[config.mk]
export PLATFORM = ihp-sg13g2
export DESIGN_NAME = ram_arbiter
export DESIGN_NICKNAME = d
export VERILOG_FILES = /design/src/rtl/ram_arbiter.sv
export SDC_FILE = /design/constraint.sdc
export NUM_CORES = 1
export LEC_CHECK = 0
export BUFFER_PORTS_ARGS = -buffer_cell sg13g2_buf_2
export CAP_MARGIN = 30
export CORE_MARGIN = 25
export CORE_UTILIZATION = 43
export CTS_CLUSTER_SIZE = 8
export DETAILED_ROUTE_END_ITERATION = 8
export PLACE_DENSITY = 0.9
export RECOVER_POWER = 100
export REMOVE_ABC_BUFFERS = 1
export SYNTH_ARGS = -nofsm -noshare
export SYNTH_HDL_FRONTEND = slang
export SYNTH_SLANG_ARGS = --single-unit
[constraint.sdc]
create_clock -name clk -period 1.2 [get_ports clk]
set_clock_uncertainty 0.05 [all_clocks]
set_input_delay 0.12 -clock clk [delete_from_list [all_inputs] [get_ports clk]]
set_output_delay 0.12 -clock clk [all_outputs]
set_load 0.01 [all_outputs]
[src/rtl/ram_arbiter.sv]
// Shares one single-port BRAM between a read-only fetch port and a read/write data port.
// Read data returns 1 cycle after accept; losers see ready=0 and hold; an optional zero-fill runs after reset.
module ram_arbiter #(
  parameter int ADDR_WIDTH     = 15,
  parameter int DATA_WIDTH     = 8,
  parameter int STARVE_LIMIT   = 3,
  parameter int CLEAR_ON_RESET = 1,
  parameter int CLEAR_DEPTH    = 32768
) (
  input  logic                  clk,
  input  logic                  reset,
  output logic                  init_done,
  input  logic                  if_req,
  input  logic [ADDR_WIDTH-1:0] if_addr,
  output logic                  if_ready,
  output logic                  if_rvalid,
  output logic [DATA_WIDTH-1:0] if_rdata,
  input  logic                  d_req,
  input  logic                  d_we,
  input  logic [ADDR_WIDTH-1:0] d_addr,
  input  logic [DATA_WIDTH-1:0] d_wdata,
  output logic                  d_ready,
  output logic                  d_rvalid,
  output logic [DATA_WIDTH-1:0] d_rdata,
  output logic                  ram_en,
  output logic [1:0]            ram_we,
  output logic [ADDR_WIDTH-1:0] ram_addr,
  output logic [DATA_WIDTH-1:0] ram_di,
  input  logic [DATA_WIDTH-1:0] ram_do,
  output logic                  ram_regce,
  output logic                  ram_rst
);

  localparam int SW = $clog2(STARVE_LIMIT + 1);
  localparam logic [SW-1:0]         STARVE_MAX = SW'(STARVE_LIMIT);
  localparam logic [ADDR_WIDTH-1:0] CLR_LAST   = ADDR_WIDTH'(CLEAR_DEPTH - 1);

  typedef enum logic {S_CLEAR, S_RUN} state_t;
  localparam state_t RST_STATE = (CLEAR_ON_RESET != 0) ? S_CLEAR : S_RUN;

  state_t                state, state_nxt;
  logic [ADDR_WIDTH-1:0] clr_cnt, clr_cnt_nxt;
  logic [SW-1:0]         starve_cnt, starve_cnt_nxt;
  logic                  starve;
  logic                  rsp_if, rsp_d;

  assign starve = (starve_cnt >= STARVE_MAX);

  // Outputs are also gated by reset so they drop the moment reset asserts.
  always_comb begin
    state_nxt      = state;
    clr_cnt_nxt    = clr_cnt;
    starve_cnt_nxt = starve_cnt;
    if_ready       = 1'b0;
    d_ready        = 1'b0;
    ram_en         = 1'b0;
    ram_we         = 2'b00;
    ram_addr       = '0;
    ram_di         = d_wdata;
    if (!reset) begin
      case (state)
        S_CLEAR: begin
          ram_en      = 1'b1;
          ram_we      = 2'b11;
          ram_di      = '0;
          ram_addr    = clr_cnt;
          clr_cnt_nxt = clr_cnt + 1'b1;
          if (clr_cnt == CLR_LAST) state_nxt = S_RUN;
        end
        S_RUN: begin
          d_ready  = d_req & ~(if_req & starve);
          if_ready = if_req & ~d_ready;
          if (d_ready) begin
            ram_en   = 1'b1;
            ram_addr = d_addr;
            ram_we   = {2{d_we}};
          end else if (if_ready) begin
            ram_en   = 1'b1;
            ram_addr = if_addr;
          end
          if (if_req && !if_ready) begin
            if (!starve) starve_cnt_nxt = starve_cnt + 1'b1;
          end else begin
            starve_cnt_nxt = '0;
          end
        end
        default: state_nxt = RST_STATE;
      endcase
    end
  end

  always_ff @(posedge clk or posedge reset) begin
    if (reset) begin
      state      <= RST_STATE;
      clr_cnt    <= '0;
      starve_cnt <= '0;
      rsp_if     <= 1'b0;
      rsp_d      <= 1'b0;
    end else begin
      state      <= state_nxt;
      clr_cnt    <= clr_cnt_nxt;
      starve_cnt <= starve_cnt_nxt;
      rsp_if     <= if_req & if_ready;
      rsp_d      <= d_req & d_ready;
    end
  end

  assign init_done = ~reset & (state == S_RUN);
  assign if_rvalid = rsp_if;
  assign d_rvalid  = rsp_d;
  assign if_rdata  = rsp_if ? ram_do : '0;
  assign d_rdata   = rsp_d  ? ram_do : '0;
  assign ram_regce = 1'b0;
  assign ram_rst   = 1'b0;

endmodule

Word-level counts from Yosys, hierarchy flattened
Index checks and enable logic that the tools add are counted.

operators by class
  muxes and demuxes = 23
  magnitude comparators = 1
  equality and inequality tests = 2
  reductions and logical operators = 4
  bitwise gates (word level) = 10
  add/sub/neg operators = 2

operators with widths
  operator                 count
  $mux W15                 3
  $mux W8                  4
  $pmux W15 S2             1
  $add A15 B1 Y15 const B  1
  $eq A15 B15 Y1 const B   1
  $mux W1                  9
  $mux W2                  4
  $and A1 B1 Y1            6
  $not A1 Y1               4
  $pmux W2 S2              1
  $reduce_and A3 Y1        1
  $add A2 B1 Y2 const B    1
  $ge A2 B2 Y1 const B     1
  $ne A2 B2 Y1 const B     1
  $pmux W1 S2              1
  $reduce_and A2 Y1        1
  $logic_and A1 B1 Y1      1
  $logic_not A1 Y1         1

word-level totals
  register bits after elaboration = 20
  logic and storage cells = 47
  output and inout port bits = 49
  input bits = 51

Longest topological paths before layout
Gate-level depths: netlist of the first run.

  word-level depth = 10
  mapped depth = 6
  gate-level depth less buffers = 4

Worst setup path before layout of the first run
OpenSTA, ideal clock, no wires.

  path type = reg-to-output
  from = register state
  to = output ram_addr[10]
  arrival time = 0.864 ns
  required time = 1.030 ns
  slack = 0.166 ns
  stages on the path, launching flop included = 7
  cells stage by stage = dfrbpq_1 nor2b_2 and3_1 buf_2 buf_8 a22oi_1 o21ai_1

between the ends
  cells in the longest elaborated chain, start to end = 3

RTL lines
  element                      line  RTL
  start, declared              41    state_t state, state_nxt;
  start signal, assigned       100   state <= state_nxt;
  $not A1 Y1 (no source line)  n/a
  $pmux W15 S2 (*)             61    case (state)
  $mux W15 (*)                 60    if (!reset) begin
  end, declared                27    output logic [ADDR_WIDTH-1:0] ram_addr,

Mark *: on every way between the ends. The rest lies on a longest branch, timed or not.

Worst setup path after layout of the first run
  from = register starve_cnt[0]
  to = output ram_addr[1]

between the ends
  cells in the longest elaborated chain, start to end = 10

RTL lines
  element                 line  RTL
  start, declared         43    logic [SW-1:0] starve_cnt, starve_cnt_nxt;
  start signal, assigned  102   starve_cnt <= starve_cnt_nxt;
  $ge A2 B2 Y1 (*)        47    assign starve = (starve_cnt >= STARVE_MAX);
  $and A1 B1 Y1 (*)       71    d_ready = d_req & ~(if_req & starve);
  $not A1 Y1 (*)          71
  $and A1 B1 Y1 (*)       71
  $not A1 Y1              72    if_ready = if_req & ~d_ready;
  $and A1 B1 Y1           72
  $mux W15                77    end else if (if_ready) begin
  $mux W15 (*)            73    if (d_ready) begin
  $pmux W15 S2 (*)        61
  $mux W15 (*)            60

Marked as above.

==> run_results.csv, run 1 <==
group,metric,value,unit
outcome,outcome,"finished with violations",
outcome,failed_checks,"negative setup slack",
critical_path,setup.worst_path.start_class,"register",
clocking,clk_latency,0.19,ns
sta,number_of_max_fanout_violations_in_the_final_report,0,
grt,track_usage,0.06774,
clocking,clock-root-buffer,"sg13g2_buf_4",
floorplan,well_tap_count,0,
cells_and_area,fillers,267,
route,final_antenna_net_count,0,
sta,finalSetupViolations,15,
critical_path,reg2regPathDepth,4,
floorplan,fp.dieW,123.4,um
sta,final_max_slew_viols,0,
clocking,clkSinkCount,20,
clocking,cts.htree.levels,2,
power_and_ir_drop,worst_ir_drop_vdd,6.805,mV
sta,maxSlewHeadroom,0.9207,
cells_and_area,final_util,0.6624,
power_and_ir_drop,total_power,1.806,mW
hold_path,holdPathEnd,"starve_cnt[0]$_DFFE_PP0P_",
critical_path,timing_worst_setup_path_type,"reg2out",
hold_path,timing.hold.worst.start,"if_req",
synth,synth.yosys.seq_area_share,0.4226,
route,sum_of_routed_wire_length_over_all_layers,7976,um
synth,netlist_area,0.002319,mm^2
run,max-cap-violations,0,
power_and_ir_drop,power.static_leakage,135.8,nW
synth,yosys_warnings,1,
grt,largest_net_degree_at_the_start_of_global_routing,9,
critical_path,crit_required,1.03,ns
route,via_per_inst,5.630,
hold_path,hold-path-cell-count,3,
floorplan,floorplan.rows,19,
clocking,cts_tree,"built",
synth,synth.lib_cells_used.distinct,26,
grt,global_route.overflow_total,0,
route,drt_first_pass_iters,4,
placement,hpwl,6485,um
sta,f_max,0.7897,GHz
sta,timing.final.ws_setup,-0.06638,ns
route,drt-metal2-wl,3635,um
synth,synth-seq-cells,20,
sta,final.hold.worst_slack,0.1165,ns
clocking,cts.path.max_buffers,2,
clocking,clkTransAtPathRegs,0.04,ns
route,metal4RoutedLength,98,um
route,metal3_wl_post_dr,4241,um
cells_and_area,final_net_count,329,
critical_path,crit-reg2reg-capture,"clr_cnt[14]$_DFFE_PP0P_",
sta,timing.final.crit_period,1.266,ns
floorplan,placeableCoreArea,0.005240,mm^2
floorplan,floorplan.die_area,0.01524,mm^2
synth,synth_largest_area_cell,"sg13g2_dfrbpq_1",
sta,rsz0062_at_grt,"yes",
cells_and_area,drive_above_1_share,0.4312,
floorplan,initial_core_util,0.4425,
route,drt_iter0_drc,105,
route,vias,1554,
clocking,cts_hold_repair.buffers,0,
sta,final-hold-violation-count,0,
grt,grt_antenna_before_repair,0,
synth,post_synth_inst_count,157,
sta,worst-slew-pin-transition,0.1988,ns
synth,synth_area_leaders,"sg13g2_dfrbpq_1 (42%), sg13g2_xnor2_1 (9.4%), sg13g2_and2_1 (9.4%)",
critical_path,critical_path.endpoint_type,"output port",
route,detail_route.wl_per_cell,28.90,um
clocking,number_of_buffers_inserted_during_clock_tree_synthesis,5,
grt,grt_first_pass_wirelength,11340,um
floorplan,die-height,123.4,um
cells_and_area,area_delta_synth_final,49.69,%
route,drc,0,
cells_and_area,antenna-diode-count,0,
critical_path,critical_path_arrival,1.10,ns
critical_path,path_max_fanout,8,
hold_path,holdCritPathClass,"in2reg",
grt,grt_pass1_vias,1515,
floorplan,ios,100,
synth,yosys.area.top_type_share,0.4226,
synth,avgSynthCellArea,14.77,um^2
power_and_ir_drop,power_per_cell_area,520.4,mW/mm^2
placement,io_buffers,97,
critical_path,r2r_start,"clr_cnt[0]$_DFFE_PP0P_",
placement,gp_congestion,0.6295,
sta,fin_crit_sh,1.055,
critical_path,reg2reg_setup_slack,0.12,ns
## layout by cell type, fill, tap and decap left out, types with 2 or more instances in the layout
cell type / Yosys / final
sg13g2_buf_2: 1 / 99
sg13g2_and2_1: 24 / 24
sg13g2_dfrbpq_1: 20 / 18
sg13g2_o21ai_1: 17 / 17
sg13g2_buf_1: 7 / 17
sg13g2_inv_1: 15 / 15
sg13g2_xnor2_1: 15 / 15
sg13g2_a22oi_1: 15 / 15
sg13g2_nand4_1: 7 / 7
sg13g2_nand2_1: 7 / 7
sg13g2_buf_4: 0 / 7
sg13g2_nand3_1: 6 / 6
sg13g2_nor2_1: 4 / 4
sg13g2_buf_8: 1 / 4
sg13g2_and3_1: 4 / 3
sg13g2_a21oi_1: 2 / 2
sg13g2_nand2b_1: 2 / 2
sg13g2_tielo: 1 / 2
sg13g2_dfrbpq_2: 0 / 2
## per-stage QoR
stage,setup WS [ns],area [um^2],setup TNS (ns),cells
after floorplan,0.1275,2243,0,149
after global placement,0.06061,3257,0,262
after detailed placement,-0.01047,3257,-0.01047,262
after CTS,-0.01076,3407,-0.04937,270
after global routing,-0.1310,3471,-1.670,276
final,-0.06638,3471,-0.5147,276
## power breakdown
part	switching (mW)	internal [mW]
Sequential	0.110	1.05
Combinational	0.164	0.182
Clock	0.144	0.153
## worst max-delay path, cell delays in order, from the launching register on
cell and delay (ns):
sg13g2_dfrbpq_2 0.22, sg13g2_nand3_1 0.15, sg13g2_and3_2 0.17, sg13g2_buf_8 0.10
sg13g2_a22oi_1 0.09, sg13g2_o21ai_1 0.08, sg13g2_buf_2 0.11
## routing by layer
metal   up-vias  GRT usage  part of all wire
Metal5        -          0                 0
Metal2      739     0.1474              0.46
Metal3       24     0.1253              0.53
Metal1      791          -                 -
Metal4        0          0             0.012
## Yosys cell counts (all sizes together)
library cell and number:
nand4 7, and2 24, o21ai 17, a22oi 15
xnor2 15, tielo 1, dfrbpq 20, a21o 1
nand2 7, a21oi 3, nand3b 1, nor4 2
inv 15, buf 9, and3 4, nand2b 2
nor3 1, nand3 6, nor2 5, nor2b 1
or2 1
## logic make-up (layout without fill, tap and decap cells)
| kind of cell | after synthesis | in the layout | share of synthesized area |
|---|---|---|---|
| and+or+nand+nor | 61 | 61 | 0.2528 |
| AOI/OAI and AO/OA | 36 | 36 | 0.1563 |
| other | 1 | 2 | 0.003131 |
| xor gates and xnor gates | 15 | 15 | 0.09392 |
| DFF | 20 | 20 | 0.4226 |
| buffers and inverters | 24 | 142 | 0.07122 |
## cell type report
| type | count | area [um^2] | share of cell area |
|---|---|---|---|
| Tie cell | 2 | 14.52 | 0.004182 |
| Timing Repair Buffer | 122 | 1145 | 0.3298 |
| Inverter | 15 | 81.65 | 0.02352 |
| Multi-Input combinational cell | 112 | 1174 | 0.3382 |
| Sequential cell | 20 | 983.4 | 0.2833 |
| Clock buffer | 5 | 72.58 | 0.02091 |
## flip-flops by register name, summed over array words and instances, names as in the netlist
name,cells
clr_cnt,15
state,1
if_rvalid,1
d_rvalid,1
starve_cnt,2
## timing repair
item,in CTS,in global routing
setup endpoints to repair,24,26
cloned,0,0
setup buffers,3,6
resized for setup,14,2
pin swaps,3,14
## worst max-delay path by stage
| stage | start | endpoint | slack [ns] | cells past startpoint |
|---|---|---|---|---|
| floorplan | state$_DFFE_PP0N_ | ram_addr[10] | 0.13 | 4 |
| global placement | reset | ram_addr[4] | 0.06 | 7 |
| detailed placement | reset | ram_addr[1] | -0.01 | 7 |
| CTS | state$_DFFE_PP0N_ | ram_addr[5] | -0.01 | 6 |
| global route | starve_cnt[0]$_DFFE_PP0P_ | ram_addr[6] | -0.13 | 6 |
| finish | starve_cnt[0]$_DFFE_PP0P_ | ram_addr[1] | -0.07 | 6 |
No activity file was read; power rests on OpenSTA's default activity.
==> run 2, diff against run 1 <==
SKIP_CTS_REPAIR_TIMING = 1   (was not set)
==> run 2 against run 1 <==
The flow still finishes with violations (negative setup slack). Die area stayed put. Global-route usage is 0.20 points lower. Critical path depth unchanged. Worst hold slack got worse by 0.0018 ns. Clock power barely moved. Combinational power about the same. Clock-buffer cell count did not move. Final cell count is 1.1% higher. Register-to-register slack barely moved. Via count fell by 0.26%. Setup slack improved by 0.045 ns.
==> run_results.csv, run 2 (same netlist as run 1, synthesis figures left out) <==
group,metric,value,unit
power_and_ir_drop,sequential_group_share_of_total_power,0.644,
power_and_ir_drop,power.switching,0.4143,mW
route,metal4RoutedLength,134,um
route,drt_first_pass_iters,4,
critical_path,critical_path.endpoint_type,"output port",
cells_and_area,layout_common_cells,"sg13g2_buf_2 (94), sg13g2_and2_1 (24), sg13g2_buf_1 (22)",
power_and_ir_drop,p_int,1.388,mW
critical_path,path_max_fanout,8,
sta,timing.final.crit_period,1.221,ns
placement,gp_congestion,0.6295,
route,via_per_inst,5.556,
critical_path,critical_path_arrival,1.05,ns
cells_and_area,largestRegisters,"clr_cnt (15), starve_cnt (2)",
route,sum_of_routed_wire_length_over_all_layers,7916,um
power_and_ir_drop,pwr-share-comb,0.192,
outcome,outcome,"finished with violations",
floorplan,fp.dieW,123.4,um
sta,final.hold.worst_slack,0.1147,ns
route,final_antenna_net_count,0,
sta,maxSlewHeadroom,0.9200,
sta,fin_crit_sh,1.017,
clocking,clk_latency,0.19,ns
hold_path,timing.hold.worst.start,"if_req",
cells_and_area,leading_cell_type_in_the_layout_fill_and_taps_excluded,"sg13g2_buf_2",
floorplan,floorplan.rows,19,
cells_and_area,final_net_count,332,
sta,number_of_max_fanout_violations_in_the_final_report,0,
floorplan,well_tap_count,0,
floorplan,initial_core_util,0.4425,
clocking,cts_tree,"built",
placement,hpwl,6485,um
hold_path,holdPathEnd,"starve_cnt[0]$_DFFE_PP0P_",
run,max-cap-violations,0,
route,vias,1550,
clocking,clkTransAtPathRegs,0.04,ns
power_and_ir_drop,p_sw_frac,0.2298,
sta,rsz0062_at_grt,"yes",
power_and_ir_drop,power.static_leakage,133.8,nW
route,detail_route.wl_per_cell,28.37,um
floorplan,placeableCoreArea,0.005240,mm^2
critical_path,crit_required,1.03,ns
grt,grt_first_pass_wirelength,11040,um
clocking,cts.htree.levels,2,
cells_and_area,drive_above_1_share,0.4229,
grt,global_route.overflow_total,0,
sta,fin_setup_tns,-0.02470,ns
cells_and_area,fillers,265,
sta,finalSetupViolations,4,
sta,final_max_slew_viols,0,
critical_path,timing_worst_setup_path_type,"reg2out",
route,drc,0,
grt,grt_antenna_before_repair,0,
critical_path,r2r_start,"clr_cnt[0]$_DFFE_PP0P_",
route,drt_iter0_drc,113,
route,drt-metal2-wl,3620,um
clocking,clkSinkCount,20,
power_and_ir_drop,worst_ir_drop_vdd,6.776,mV
power_and_ir_drop,clock_power_share,0.164,
grt,largest_net_degree_at_the_start_of_global_routing,9,
hold_path,holdCritPathClass,"in2reg",
sta,worst-slew-pin-transition,0.2006,ns
floorplan,floorplan.die_area,0.01524,mm^2
hold_path,hold-path-cell-count,3,
placement,io_buffers,97,
power_and_ir_drop,power_per_cell_area,511.3,mW/mm^2
cells_and_area,largest_register_ff_count,15,
grt,grt_pass1_vias,1499,
sta,timing.final.ws_setup,-0.02089,ns
critical_path,setup.worst_path.start_class,"register",
sta,final-hold-violation-count,0,
clocking,number_of_buffers_inserted_during_clock_tree_synthesis,5,
clocking,clock-root-buffer,"sg13g2_buf_4",
critical_path,reg2reg_setup_slack,0.13,ns
grt,track_usage,0.06572,
outcome,failed_checks,"negative setup slack",
critical_path,reg2regPathDepth,5,
floorplan,ios,100,
cells_and_area,register_with_the_most_flip_flops,"clr_cnt",
floorplan,die-height,123.4,um
route,metal3_wl_post_dr,4160,um
critical_path,crit-reg2reg-capture,"clr_cnt[10]$_DFFE_PP0P_",
clocking,cts.path.max_buffers,2,
sta,f_max,0.8191,GHz
cells_and_area,antenna-diode-count,0,
cells_and_area,area_delta_synth_final,52.03,%
-- run 2: changes by cell type in the layout (fill, tap and decap cells not counted), sizes merged --
cell	delta
buf	+3
-- run 2: power by group through the flow --
| stage | clock (mW) | sequential [mW] | combinational [mW] |
|---|---|---|---|
| finish | 0.295 | 1.16 | 0.346 |
| global route | 0.323 | 1.18 | 0.383 |
| CTS | 0.296 | 1.16 | 0.341 |
| detailed placement | 0 | 1.17 | 0.340 |
| global placement | 0 | 1.16 | 0.329 |
| floorplan | 0 | 1.14 | 0.176 |
-- run 2: worst max-delay path: stages (launching register included) --
cell	delay, ns
sg13g2_dfrbpq_2	0.20
sg13g2_nor2b_2	0.11
sg13g2_and3_2	0.19
sg13g2_buf_8	0.10
sg13g2_a22oi_1	0.07
sg13g2_o21ai_1	0.06
sg13g2_buf_2	0.12
-- run 2: area by class of cell --
class                   count  area, um^2  area share
flip-flops and latches     20       985.2      0.2795
inverters                  15       81.65     0.02316
multi-input cells         112        1174      0.3330
clock buffers               5       72.58     0.02059
repair buffers            125        1198      0.3397
tie cells                   2       14.52    0.004117
-- run 2: worst max-delay path by stage --
stage	from	endpoint	depth (start not counted)
2_1_floorplan	state$_DFFE_PP0N_	ram_addr[10]	4
3_3_place_gp	reset	ram_addr[4]	7
3_5_place_dp	reset	ram_addr[1]	7
4_1_cts	state$_DFFE_PP0N_	ram_addr[1]	6
5_1_grt	state$_DFFE_PP0N_	ram_addr[8]	6
6_report	state$_DFFE_PP0N_	ram_addr[1]	6
-- run 2: stage by stage --
stage	setup slack [ns]	power, mW	std cells	area (um^2)	utilization
finish	-0.02089	1.802	279	3525	0.6728
global route	-0.08218	1.884	279	3525	0.6728
CTS	-0.1897	1.799	267	3329	0.6354
detailed placement	-0.01047	1.509	262	3257	0.6215
global placement	0.06061	1.493	262	3257	0.6215
floorplan	0.1275	1.312	149	2243	-
-- run 2: routing by layer --
layer	vias up	GRT usage	share of wire
Metal1	799	-	-
Metal2	719	0.1394	0.46
Metal3	32	0.1244	0.53
Metal4	0	0	0.017
Metal5	-	0	0
==> run 3, diff against run 2 <==
BUFFER_PORTS_ARGS = -buffer_cell sg13g2_buf_4   (was -buffer_cell sg13g2_buf_2)
==> run 3 against run 2 <==
The run still ends with negative setup slack unresolved. Wire length is 0.62% higher. Non-clock buffer count stayed put. Die area stayed put. Sequential cell count stayed put. Cell area is 11% higher. Global-route usage is 0.48 points higher. Fmax is 3.1% lower. Critical path type unchanged. Highest routed layer unchanged.
==> run_results.csv, run 3 (same netlist as run 1, synthesis figures left out) <==
group,metric,value,unit
grt,grt_pass1_vias,1578,
power_and_ir_drop,clock_power_share,0.160,
grt,largest_net_degree_at_the_start_of_global_routing,9,
grt,grt_antenna_before_repair,0,
route,vias,1517,
cells_and_area,finish.instance_area,0.003930,mm^2
power_and_ir_drop,power_per_cell_area,480.4,mW/mm^2
sta,maxSlewHeadroom,0.8949,
clocking,clk_latency,0.19,ns
cells_and_area,area_delta_synth_final,69.48,%
power_and_ir_drop,p_int,1.463,mW
cells_and_area,largest_register_ff_count,15,
floorplan,floorplan.die_area,0.01524,mm^2
critical_path,setup.worst_path.start_class,"register",
sta,number_of_max_fanout_violations_in_the_final_report,0,
floorplan,die-height,123.4,um
floorplan,floorplan.rows,19,
hold_path,holdCritPathClass,"in2reg",
critical_path,path_max_fanout,8,
critical_path,crit_path_cell_trace,"nand3b_1 > a21oi_2 > buf_2 > a22oi_1 > o21ai_1 > buf_4",
critical_path,crit_family,"buffers and inverters",
placement,post_dp_cell_area,0.003794,mm^2
power_and_ir_drop,p_sw_frac,0.2251,
critical_path,slowest_stage,"sg13g2_dfrbpq_2",
sta,final-hold-violation-count,0,
critical_path,crit_path_max_incr_delay,0.22,ns
cells_and_area,register_with_the_most_flip_flops,"clr_cnt",
power_and_ir_drop,worst_ir_drop_vdd,3.692,mV
sta,worst-slew-pin-transition,0.2636,ns
floorplan,placeableCoreArea,0.005240,mm^2
sta,fin_setup_tns,-0.5251,ns
cells_and_area,largestRegisters,"clr_cnt (15), starve_cnt (2)",
cells_and_area,final_net_count,332,
grt,grt_first_pass_wirelength,11740,um
placement,dp_slack,0.04487,ns
critical_path,cp_num_buf_inv,2,
power_and_ir_drop,pwr-share-comb,0.233,
sta,timing.final.ws_setup,-0.06059,ns
route,drc,0,
placement,gp_congestion,0.6236,
floorplan,initial_core_util,0.4425,
route,sum_of_routed_wire_length_over_all_layers,7965,um
route,via_per_inst,5.437,
sta,final_max_slew_viols,0,
sta,finalSetupViolations,13,
clocking,cts.htree.levels,2,
floorplan,ios,100,
clocking,cts_tree,"built",
outcome,failed_checks,"negative setup slack",
sta,fin_crit_sh,1.050,
route,drt_first_pass_iters,4,
power_and_ir_drop,power.static_leakage,119.1,nW
critical_path,critical_path_arrival,1.09,ns
sta,rsz0062_at_grt,"yes",
critical_path,critical_path.endpoint_type,"output port",
power_and_ir_drop,total_power,1.888,mW
clocking,number_of_buffers_inserted_during_clock_tree_synthesis,5,
clocking,clock-root-buffer,"sg13g2_buf_4",
sta,f_max,0.7933,GHz
critical_path,timing_worst_setup_path_type,"reg2out",
clocking,cts.path.max_buffers,2,
run,max-cap-violations,0,
critical_path,crit_required,1.03,ns
grt,global_route.overflow_total,0,
outcome,outcome,"finished with violations",
floorplan,fp.dieW,123.4,um
placement,hpwl,6913,um
sta,timing.final.crit_period,1.261,ns
grt,track_usage,0.07055,
clocking,clkSinkCount,20,
clocking,clkTransAtPathRegs,0.04,ns
placement,io_buffers,97,
floorplan,well_tap_count,0,
cells_and_area,drive_above_1_share,0.4050,
cells_and_area,leading_cell_type_in_the_layout_fill_and_taps_excluded,"sg13g2_buf_4",
route,final_antenna_net_count,0,
power_and_ir_drop,sequential_group_share_of_total_power,0.607,
cells_and_area,antenna-diode-count,0,
cells_and_area,layout_common_cells,"sg13g2_buf_4 (101), sg13g2_buf_1 (26), sg13g2_and2_1 (24)",
route,detail_route.wl_per_cell,28.55,um
power_and_ir_drop,power.switching,0.4251,mW
route,drt_iter0_drc,105,
## run 3: cell count changes in the layout (fill, tap and decap cells not counted)
cell	delta
sg13g2_buf_4	+93
sg13g2_nor3_2	-1
sg13g2_buf_2	-91
sg13g2_nor3_1	+1
sg13g2_buf_1	+4
sg13g2_buf_8	-6
## run 3: power by group through the flow
stage	clock, mW	sequential [mW]	combinational (mW)
after floorplan	0	1.14	0.176
after global placement	0	1.15	0.432
after detailed placement	0	1.15	0.441
after CTS	0.306	1.14	0.443
after global routing	0.344	1.16	0.480
final	0.302	1.15	0.441
## run 3: layout make-up
cell class	count	area, um^2
clock buffer	5	72.58
fill	236	1310
inverter	15	81.65
multi-input combinational	112	1167
sequential	20	985.2
tie	2	14.52
timing repair buffer	125	1609
## run 3: per-stage QoR
stage	utilization	std cells	hold WS (ns)
4_1_cts	0.7379	270	0.08528
2_1_floorplan	-	149	0.1923
6_report	0.7500	279	0.09363
3_5_place_dp	0.7240	265	0.2240
5_1_grt	0.7500	279	0.08458
3_3_place_gp	0.7240	265	0.2244
## run 3: tightest hold or removal path: stages
cell and delay, ns:
sg13g2_buf_4 0.07, sg13g2_nand3_1 0.05, sg13g2_o21ai_1 0.06
## run 3: routing by layer
layer   up-vias  GRT usage  part of all wire  routed length, um
Metal1      796          -                 -                  -
Metal2      695     0.1516              0.45               3571
Metal3       26     0.1320              0.53               4244
Metal5        -          0                 0                  0
Metal4        0          0             0.019                149
## run 3: path summary, 6_finish.rpt
path                                               from                         to  slack, ns  depth (start not counted)
worst max-delay path                  state$_DFFE_PP0N_               ram_addr[11]      -0.06                          6
worst min-delay path                             if_req  starve_cnt[0]$_DFFE_PP0P_       0.09                          3
worst max register to register   clr_cnt[5]$_DFFE_PP0P_    clr_cnt[10]$_DFFE_PP0P_       0.11                          4
worst min register to register  clr_cnt[14]$_DFFE_PP0P_    clr_cnt[14]$_DFFE_PP0P_       0.24                          1
max in group asynchronous                         reset    clr_cnt[10]$_DFFE_PP0P_       0.57                          3
min in group asynchronous                         reset    clr_cnt[13]$_DFFE_PP0P_       0.26                          2
